[src/rtl/counter_pkg.sv]
// -----------------------------------------------------------------------------
// counter_pkg
// Shared definitions for the counter_gen timer/counter primitive.
//   DIR_UP / DIR_DOWN     : encodings of the dir_i input
//   MODE_WRAP / MODE_SAT  : encodings of the mode_i input
//   action_e              : what the counter register does on a given edge
//   select_action()       : resolves clear > load > step > hold
// -----------------------------------------------------------------------------
package counter_pkg;

    localparam logic DIR_UP    = 1'b1;
    localparam logic DIR_DOWN  = 1'b0;
    localparam logic MODE_WRAP = 1'b0;
    localparam logic MODE_SAT  = 1'b1;

    typedef enum logic [1:0] {
        ACT_HOLD  = 2'd0,
        ACT_STEP  = 2'd1,
        ACT_LOAD  = 2'd2,
        ACT_CLEAR = 2'd3
    } action_e;

    // Clear dominates load, load dominates a prescaler tick.
    function automatic action_e select_action(input logic clear,
                                              input logic load,
                                              input logic tick);
        action_e act;
        if (clear) begin
            act = ACT_CLEAR;
        end else if (load) begin
            act = ACT_LOAD;
        end else if (tick) begin
            act = ACT_STEP;
        end else begin
            act = ACT_HOLD;
        end
        return act;
    endfunction

endpackage

[src/rtl/counter_prescale.sv]
// -----------------------------------------------------------------------------
// counter_prescale
// Clock-enable prescaler for counter_gen. Produces one tick every presc_i+1
// enabled cycles; with presc_i = 0 the tick simply follows en_i.
//   clk_i    in   clock, rising edge
//   reset_ni in   asynchronous active-low reset
//   clear_i  in   synchronous restart of the phase count
//   en_i     in   phase advances only while high
//   presc_i  in   divide-minus-one
//   tick_o   out  combinational step strobe
// -----------------------------------------------------------------------------
module counter_prescale #(
    parameter int PWIDTH = 4
) (
    input  logic              clk_i,
    input  logic              reset_ni,
    input  logic              clear_i,
    input  logic              en_i,
    input  logic [PWIDTH-1:0] presc_i,
    output logic              tick_o
);

    logic [PWIDTH-1:0] phase_reg;
    logic [PWIDTH-1:0] phase_next;

    // ">=" rather than "==" so that lowering presc_i below the current phase
    // produces a tick immediately instead of running the phase round.
    assign tick_o = en_i && (phase_reg >= presc_i);

    always_comb begin
        phase_next = phase_reg;
        if (clear_i) begin
            phase_next = '0;
        end else if (en_i) begin
            // The phase never exceeds presc_i while enabled, so the increment
            // cannot roll over.
            phase_next = tick_o ? '0 : phase_reg + PWIDTH'(1);
        end
    end

    always_ff @(posedge clk_i or negedge reset_ni) begin
        if (!reset_ni) begin
            phase_reg <= '0;
        end else begin
            phase_reg <= phase_next;
        end
    end

endmodule

[src/rtl/counter_gen.sv]
// -----------------------------------------------------------------------------
// counter_gen
// General-purpose up/down counter with runtime inclusive upper limit, wrap or
// saturate behaviour, synchronous clear/load, enable and prescaler.
//   clk_i       in   clock, rising edge
//   reset_ni    in   asynchronous active-low reset
//   clear_i     in   synchronous clear of counter, prescaler and flags
//   load_i      in   synchronous load of load_val_i
//   load_val_i  in   value to load (may exceed limit_i)
//   en_i        in   count enable
//   dir_i       in   1 = up, 0 = down
//   mode_i      in   0 = wrap, 1 = saturate
//   limit_i     in   inclusive upper bound (lower bound is 0)
//   presc_i     in   prescaler divide-minus-one
//   out_o       out  counter register
//   tc_o        out  pulse: last step landed on the terminal value
//   wrap_o      out  pulse: last step wrapped
//   sat_o       out  level: saturate mode and sitting on the bound for dir_i
//   ovf_o       out  sticky overflow/underflow
// -----------------------------------------------------------------------------
module counter_gen
    import counter_pkg::*;
#(
    parameter int WIDTH  = 8,
    parameter int PWIDTH = 4
) (
    input  logic              clk_i,
    input  logic              reset_ni,
    input  logic              clear_i,
    input  logic              load_i,
    input  logic [WIDTH-1:0]  load_val_i,
    input  logic              en_i,
    input  logic              dir_i,
    input  logic              mode_i,
    input  logic [WIDTH-1:0]  limit_i,
    input  logic [PWIDTH-1:0] presc_i,
    output logic [WIDTH-1:0]  out_o,
    output logic              tc_o,
    output logic              wrap_o,
    output logic              sat_o,
    output logic              ovf_o
);

    logic              tick;
    logic              presc_clear;
    action_e           action;

    logic [WIDTH-1:0]  out_reg;
    logic [WIDTH-1:0]  out_next;
    logic              tc_reg;
    logic              tc_next;
    logic              wrap_reg;
    logic              wrap_next;
    logic              ovf_reg;
    logic              ovf_next;

    // Comparisons against the current value, shared by both directions.
    logic              at_or_above_limit;
    logic              above_limit;
    logic              at_limit;
    logic              at_zero;
    logic [WIDTH-1:0]  value_inc;
    logic [WIDTH-1:0]  value_dec;

    // A load also restarts the prescaler so the first step after a load is a
    // full prescaler period away.
    assign presc_clear = clear_i | load_i;

    counter_prescale #(
        .PWIDTH (PWIDTH)
    ) u_prescale (
        .clk_i    (clk_i),
        .reset_ni (reset_ni),
        .clear_i  (presc_clear),
        .en_i     (en_i),
        .presc_i  (presc_i),
        .tick_o   (tick)
    );

    assign action            = select_action(clear_i, load_i, tick);
    assign at_or_above_limit = (out_reg >= limit_i);
    assign above_limit       = (out_reg > limit_i);
    assign at_limit          = (out_reg == limit_i);
    assign at_zero           = (out_reg == '0);
    assign value_inc         = out_reg + WIDTH'(1);
    assign value_dec         = out_reg - WIDTH'(1);

    always_comb begin
        // Pulses are single-cycle: anything not re-asserting them drops them.
        out_next  = out_reg;
        tc_next   = 1'b0;
        wrap_next = 1'b0;
        ovf_next  = ovf_reg;

        unique case (action)
            ACT_CLEAR: begin
                out_next = '0;
                ovf_next = 1'b0;
            end

            ACT_LOAD: begin
                out_next = load_val_i;
            end

            ACT_STEP: begin
                if (dir_i == DIR_UP) begin
                    if (!at_or_above_limit) begin
                        out_next = value_inc;
                        tc_next  = (value_inc == limit_i);
                    end else if (mode_i == MODE_WRAP) begin
                        // Wrapping from (or past) the top never counts as
                        // reaching the terminal value.
                        out_next  = '0;
                        wrap_next = 1'b1;
                        ovf_next  = 1'b1;
                    end else begin
                        // Saturating: a value loaded above the limit is pulled
                        // back to the limit without flagging overflow; only a
                        // step attempted while already at the limit does.
                        out_next = limit_i;
                        tc_next  = 1'b1;
                        if (at_limit) begin
                            ovf_next = 1'b1;
                        end
                    end
                end else begin
                    if (above_limit) begin
                        // Out-of-range value re-enters the window at the top.
                        out_next = limit_i;
                        tc_next  = (limit_i == '0);
                    end else if (!at_zero) begin
                        out_next = value_dec;
                        tc_next  = (value_dec == '0);
                    end else if (mode_i == MODE_WRAP) begin
                        out_next  = limit_i;
                        wrap_next = 1'b1;
                        ovf_next  = 1'b1;
                    end else begin
                        // Saturated hold at zero repeats the terminal pulse.
                        tc_next  = 1'b1;
                        ovf_next = 1'b1;
                    end
                end
            end

            default: begin
                // ACT_HOLD: defaults above keep the value and drop pulses.
            end
        endcase
    end

    always_ff @(posedge clk_i or negedge reset_ni) begin
        if (!reset_ni) begin
            out_reg  <= '0;
            tc_reg   <= 1'b0;
            wrap_reg <= 1'b0;
            ovf_reg  <= 1'b0;
        end else begin
            out_reg  <= out_next;
            tc_reg   <= tc_next;
            wrap_reg <= wrap_next;
            ovf_reg  <= ovf_next;
        end
    end

    assign out_o  = out_reg;
    assign tc_o   = tc_reg;
    assign wrap_o = wrap_reg;
    assign ovf_o  = ovf_reg;

    // Live view of the current inputs, so a change of dir_i or mode_i shows
    // immediately even though it only affects the next step.
    assign sat_o = (mode_i == MODE_SAT) &&
                   (((dir_i == DIR_UP) && at_or_above_limit) ||
                    ((dir_i == DIR_DOWN) && at_zero));

endmodule
[config.mk]
export PLATFORM = ihp-sg13g2
export DESIGN_NAME = counter_gen
export DESIGN_NICKNAME = d
export VERILOG_FILES = /design/src/rtl/counter_pkg.sv /design/src/rtl/counter_prescale.sv /design/src/rtl/counter_gen.sv
export SDC_FILE = /design/constraint.sdc
export NUM_CORES = 1
export LEC_CHECK = 0
export CAP_MARGIN = 5
export CELL_PAD_IN_SITES_DETAIL_PLACEMENT = 0
export CELL_PAD_IN_SITES_GLOBAL_PLACEMENT = 1
export CORE_MARGIN = 17
export CORE_UTILIZATION = 35
export DETAILED_ROUTE_END_ITERATION = 7
export DONT_BUFFER_PORTS = 1
export MAX_ROUTING_LAYER = Metal4
export PLACE_DENSITY_LB_ADDON = 0.1
export SLEW_MARGIN = 10
export SYNTH_ARGS = -nofsm -noshare
export SYNTH_HDL_FRONTEND = slang
export SYNTH_SLANG_ARGS = --single-unit
[constraint.sdc]
create_clock -name clk_i -period 3.3 [get_ports clk_i]
set_input_delay 0 -clock clk_i [delete_from_list [all_inputs] [get_ports clk_i]]
set_output_delay 0 -clock clk_i [all_outputs]
set_load 0.005 [all_outputs]
==> impl_metrics.toml, run 1 <==
[outcome]
status = "complete, no violations"

[critical_path]
critical_path.endpoint_type = "flop"
crit_path_max_fanout = 7
cpMaxStageDelayCell = "dlygate4sd3_1"
timing.rr.end = "wrap_o"
cp.buffers_inverters = 2
critPathTopFamily = "simple AND/OR/NAND/NOR gates"
crit_required_ns = 3.37
cp-start-kind = "flop"
slowest_delay_ns = 0.40
rr_worst_depth = 9
r2r-start = "out_o[3]"
path_class = "reg2reg"
crit_arrival_ns = 2.37
reg2reg_setup_slack_ns = 1.00
crit_chain = "buf_1 -> xnor2_1 -> nand4_1 -> nor4_2 -> nor2_1 -> nand2_1 -> a21oi_1 -> nor3_1 -> dlygate4sd3_1"

[final_layout]
nets = 334
area_growth_pct = 2.846
largest_reg_flops = 8
diodes = 0
drive_gt1_share_pct = 3.268
n_fill_cell = 693

[clock_network]
cts_tree = "built"
cts_root_buf = "buf_4"
path_clk_slew_ns = 0.04
ctsHtreeMaxLevel = 2
clk_latency_ns = 0.19
ctsLongestPathBuffers = 2
cts_hold_buf = 8
numClockSinks = 15
postCtsSetupBuffers = 0
cts_resized = 0
cts_buffers = 5

[sta]
slew_headroom_pct = 81.55
worstMarginPinSlew_ns = 0.4625
clock.fmax_mhz = 435.2
tns_ns = 0
fanout_violations = 0
skew_ns = 0.005782
rsz0062_at_grt = "no"
finalHoldViolations = 0
setup_viol = 0
holdWs_ns = 0.001681
min_period_ns = 2.298
fin_crit_sh_pct = 69.64
drv_slew = 0

[power_and_ir_drop]
p_sw_mw = 0.1427
p_int_mw = 0.3685
powerDensity_mw_per_mm2 = 139.3
seq_power_share_pct = 51.7
p_clk_share_pct = 20.6
ir_drop_mv = 1.995
combinationalPowerShare_pct = 27.7
sw_frac_of_total_pct = 27.89
leakage_nw = 390.2
fin_total_pwr_mw = 0.5116

[global_routing]
grt_max_degree = 18
grt.overflow.total = 0
grt_pass1_wl_um = 15420
antenna_found_initial = 0
grt_usage_pct = 10.79
grt_pass1_vias = 2217

[drt]
viasPerCell = 7.118
wl_metal3_um = 4478
route.detailed.drc = 0
routed_wl_um = 9995
metal2Wirelength_um = 5021
detail-route-antenna-nets = 0
drt-initial-drc-count = 211
first_pass_iters = 4
wl_per_cell_um = 32.66
dr_wl_metal4_um = 495
via_count = 2178

[min_path]
holdPathEnd = "out_o[1]"
worstHoldPathType = "in2reg"
worstHoldStart = "dir_i"
hold-path-cell-count = 2

[floorplan]
start_util_pct = 36.22
ios = 39
rows = 26
dieArea_mm2 = 0.01823
tap_cells = 0
core_mm2 = 0.009859
die_y_um = 135.0
fp.dieW_um = 135.0

[synthesis]
synth-main-ff-cell = "dfrbpq_1"
synth.avg_cell_area_um2 = 11.94
netlist_instances = 299
ys_warn_count = 1
netlist_area_mm2 = 0.003571
synth.yosys.seq_area_share_pct = 20.58
syn_nets = 326
ys_seq_elements = 15
synth.distinct_cells = 33

[job]
cap_violations = 0

[placement]
portBuffers = 0
dp_hpwl_um = 7590
gp_routability_congestion = 0.5848
## layout by cell type (no fill, tap or decap), drive strengths merged, types with 4 or more instances in the layout
cell,instances
nor2,28
a21oi,24
o21ai,22
nand2,21
nor2b,19
xnor2,15
nor3,15
dfrbpq,15
buf,15
inv,13
nand3,13
nand2b,12
nand4,10
a221oi,10
and2,10
a22oi,9
nor4,9
a21o,8
dlygate4sd3,8
or2,8
xor2,7
or3,5
mux2,4
## metrics by stage
stage,setup WS (ns),area (um2),cells,utilization (%)
finish,1.002,3672,306,37.25
global route,0.8371,3672,306,37.25
CTS,1.029,3658,304,37.10
detailed placement,1.300,3449,290,34.98
global placement,1.226,3449,290,34.98
floorplan,1.812,3571,299,-
## per-layer routing
layer   track usage [%]  part of all wire, %  vias up
Metal5                -                    0        -
Metal2            18.88                   50     1017
Metal4           0.4913                  5.0        0
Metal3            12.47                   45       77
Metal1                -                    -     1084
## cell usage after synthesis (5+ instances only)
library cell  count  area share [%]
inv_1            12             1.8
nand3_1          13             3.3
xnor2_1          15             6.1
nand4_1          10             3.0
o21ai_1          22             5.6
nor2_1           27             5.5
nor4_1            7             2.1
or3_1             5             1.8
a21oi_1          23             5.8
nor2b_1          19             4.8
nor3_1           15             3.8
dfrbpq_1         15              21
nand2_1          21             4.3
nand2b_1         12             3.0
or2_1             7             1.8
and2_1           10             2.5
a21o_1            8             2.8
a221oi_1         10             4.1
buf_2             5             1.3
xor2_1            7             2.8
a22oi_1           9             2.7
buf_1             8             1.6
## kinds of logic after synthesis
logic type / after synthesis / share of synthesized area [%]
and+or+nand+nor: 156 / 40.10
AOI/OAI and AO/OA: 73 / 21.49
buffers and inverters: 29 / 6.860
xor gates and xnor gates: 22 / 8.944
DFF: 15 / 20.58
muxes: 4 / 2.033
## worst reg2reg max path, stage by stage, from the launching register on
cell           delay, ns
dfrbpq_1            0.26
buf_1               0.20
xnor2_1             0.15
nand4_1             0.29
nor4_2              0.26
nor2_1              0.21
nand2_1             0.19
a21oi_1             0.12
nor3_1              0.11
dlygate4sd3_1       0.40
## power groups by stage
stage / clock (mW) / sequential [mW] / combinational, mW
after global routing: 0.117 / 0.266 / 0.158
final: 0.105 / 0.265 / 0.142
after detailed placement: 0 / 0.268 / 0.130
after CTS: 0.109 / 0.265 / 0.140
after global placement: 0 / 0.268 / 0.133
after floorplan: 0 / 0.262 / 0.118
## layout make-up
type	count	area, um2	share of cell area (%)
clock buffers	5	72.58	1.976
clock inverters	1	5.443	0.1482
inverters	12	65.32	1.779
multi-input cells	255	2591	70.55
flip-flops and latches	15	734.8	20.01
repair buffers	18	203.2	5.534
## worst max-delay path by stage
stage                   from      to  slack, ns  depth (start not counted)
detailed placement  out_o[3]    tc_o       1.30                          8
finish              out_o[3]  wrap_o       1.00                          9
global route        out_o[3]  wrap_o       0.84                          9
floorplan           out_o[7]    tc_o       1.81                          8
CTS                 out_o[3]  wrap_o       1.03                          9
global placement    out_o[7]    tc_o       1.23                          7
No activity file was read; power rests on OpenSTA's default activity.
==> run 2, diff against run 1 <==
Clock period 3.3 ns to 2.3 ns, I/O delays scaled along.
==> run 2 against run 1 <==
Net effect:
- the run now ends with negative hold slack unresolved
- sequential power is 43% higher
- first-iteration DRC count is 8.1% lower
- clock power is 47% higher
- routed wire length is 0.89% higher
- setup slack worse by 0.80 ns
- via count is 2.5% higher
- non-clock buffer count is 8 higher
- final cell count is 2.6% higher
- largest power group unchanged
==> impl_metrics.toml, run 2 (same netlist as run 1, synthesis figures left out) <==
[floorplan]
fp.dieW_um = 135.0
tap_cells = 0
core_mm2 = 0.009859
rows = 26
start_util_pct = 36.22
ios = 39
dieArea_mm2 = 0.01823
die_y_um = 135.0

[sta]
clock.fmax_mhz = 475.8
tns_ns = 0
holdWs_ns = -0.006963
slew_headroom_pct = 84.71
fin_crit_sh_pct = 91.38
setup_viol = 0
rsz0062_at_grt = "no"
fanout_violations = 0
skew_ns = 0.003651
drv_slew = 0
finalHoldViolations = 1
min_period_ns = 2.102
worstMarginPinSlew_ns = 0.3834

[drt]
drt-initial-drc-count = 194
dr_wl_metal4_um = 564
routed_wl_um = 10080
first_pass_iters = 4
wl_metal3_um = 4566
route.detailed.drc = 0
viasPerCell = 7.108
via_count = 2232
metal2Wirelength_um = 4953
wl_per_cell_um = 32.11
detail-route-antenna-nets = 0

[clock_network]
numClockSinks = 15
cts_root_buf = "buf_4"
cts_resized = 0
clk_latency_ns = 0.19
ctsHtreeMaxLevel = 2
path_clk_slew_ns = 0.04
cts_tree = "built"
ctsLongestPathBuffers = 2
cts_buffers = 5

[power_and_ir_drop]
powerDensity_mw_per_mm2 = 199.1
leakage_nw = 385.5
ir_drop_mv = 1.770

[final_layout]
final_common_cell = "nor2_1"
n_fill_cell = 690
diodes = 0
nets = 342
mostFrequentLayoutCells = "nor2_1 (27), a21oi_1 (23), o21ai_1 (22)"
ff_latch_area_um2 = 734.8
drive_gt1_share_pct = 3.503
area_growth_pct = 4.776
multi_input_area_mm2 = 0.002591
largest_reg_flops = 8
fin_cells = 314

[global_routing]
grt_pass1_wl_um = 15390
grt_max_degree = 18
grt_pass1_vias = 2180
antenna_found_initial = 0
grt_usage_pct = 10.71
grt.overflow.total = 0

[job]
cap_violations = 0

[outcome]
status = "finished, violations left"
violations = "negative hold slack"

[critical_path]
path_class = "reg2reg"
critical_path.endpoint_type = "flop"
crit_path_max_fanout = 7
crit_arrival_ns = 2.18
crit_required_ns = 2.37
cp-start-kind = "flop"

[placement]
gp_routability_congestion = 0.5903
dp_cells = 294
portBuffers = 0
dp_hpwl_um = 7691

[min_path]
worstHoldPathType = "in2reg"
[run 2: changes by cell type in the layout (fill, tap and decap cells not counted)]
cell           change
buf_1              +6
buf_2              +1
dlygate4sd3_1      +1
[run 2: path summary, 6_finish.rpt]
| path | start | to | slack [ns] | cells after the start |
|---|---|---|---|---|
| worst max-delay path | out_o[2] | out_o[1] | 0.20 | 9 |
| worst min-delay path | mode_i | tc_o | -0.007 | 2 |
| worst max register to register | out_o[2] | out_o[1] | 0.20 | 9 |
| worst min register to register | ovf_o | ovf_o | 0.35 | 2 |
| max in group asynchronous | reset_ni | u_prescale.phase_reg[0] | 1.42 | 3 |
| min in group asynchronous | reset_ni | out_o[3] | 0.58 | 2 |
[run 2: worst max-delay path, cell delays in order, from the launching register on]
cell and delay (ns):
dfrbpq_1 0.21, buf_1 0.13, xnor2_1 0.21, nand4_1 0.24
o21ai_1 0.18, and3_1 0.27, nor2_2 0.13, or4_1 0.22
nand4_1 0.04, dlygate4sd3_1 0.36
[run 2: cell type report]
type                    count  area share, %
clock inverters             1         0.1455
flip-flops and latches     15          19.64
inverters                  12          1.746
clock buffers               5          1.940
repair buffers             26          7.274
multi-input cells         255          69.25
[run 2: routing by layer]
metal   GRT usage, %  part of all wire [%]
Metal5             -                     0
Metal4             0                   5.6
Metal3         12.15                    45
Metal2         19.52                    49
[run 2: through the flow]
| stage | hold WS (ns) | setup WS, ns | utilization (%) | instance area [um2] | power (mW) |
|---|---|---|---|---|---|
| after CTS | 0.001818 | 0.1027 | 37.56 | 3703 | 0.7409 |
| after detailed placement | 0.06290 | 0.3384 | 35.28 | 3478 | 0.5749 |
| after global routing | 0.006256 | 0.008249 | 37.95 | 3741 | 0.7824 |
| after floorplan | 0.09701 | 0.8125 | - | 3571 | 0.5446 |
| after global placement | 0.06660 | 0.3098 | 35.28 | 3478 | 0.5787 |
| final | -0.006963 | 0.1983 | 37.95 | 3741 | 0.7447 |
[run 2: where the power goes]
group	internal (mW)	total (mW)	switching, mW
clock	0.0811	0.154	0.0725
sequential	0.365	0.380	0.0148
combinational	0.0866	0.211	0.124
[run 2: repair_timing]
action | 4_1_cts | 5_1_grt
setup buffers | 0 | 3
hold buffers | 9 | 0
endpoints found under the setup margin | 0 | 1
endpoints found under the hold margin | 25 | 0
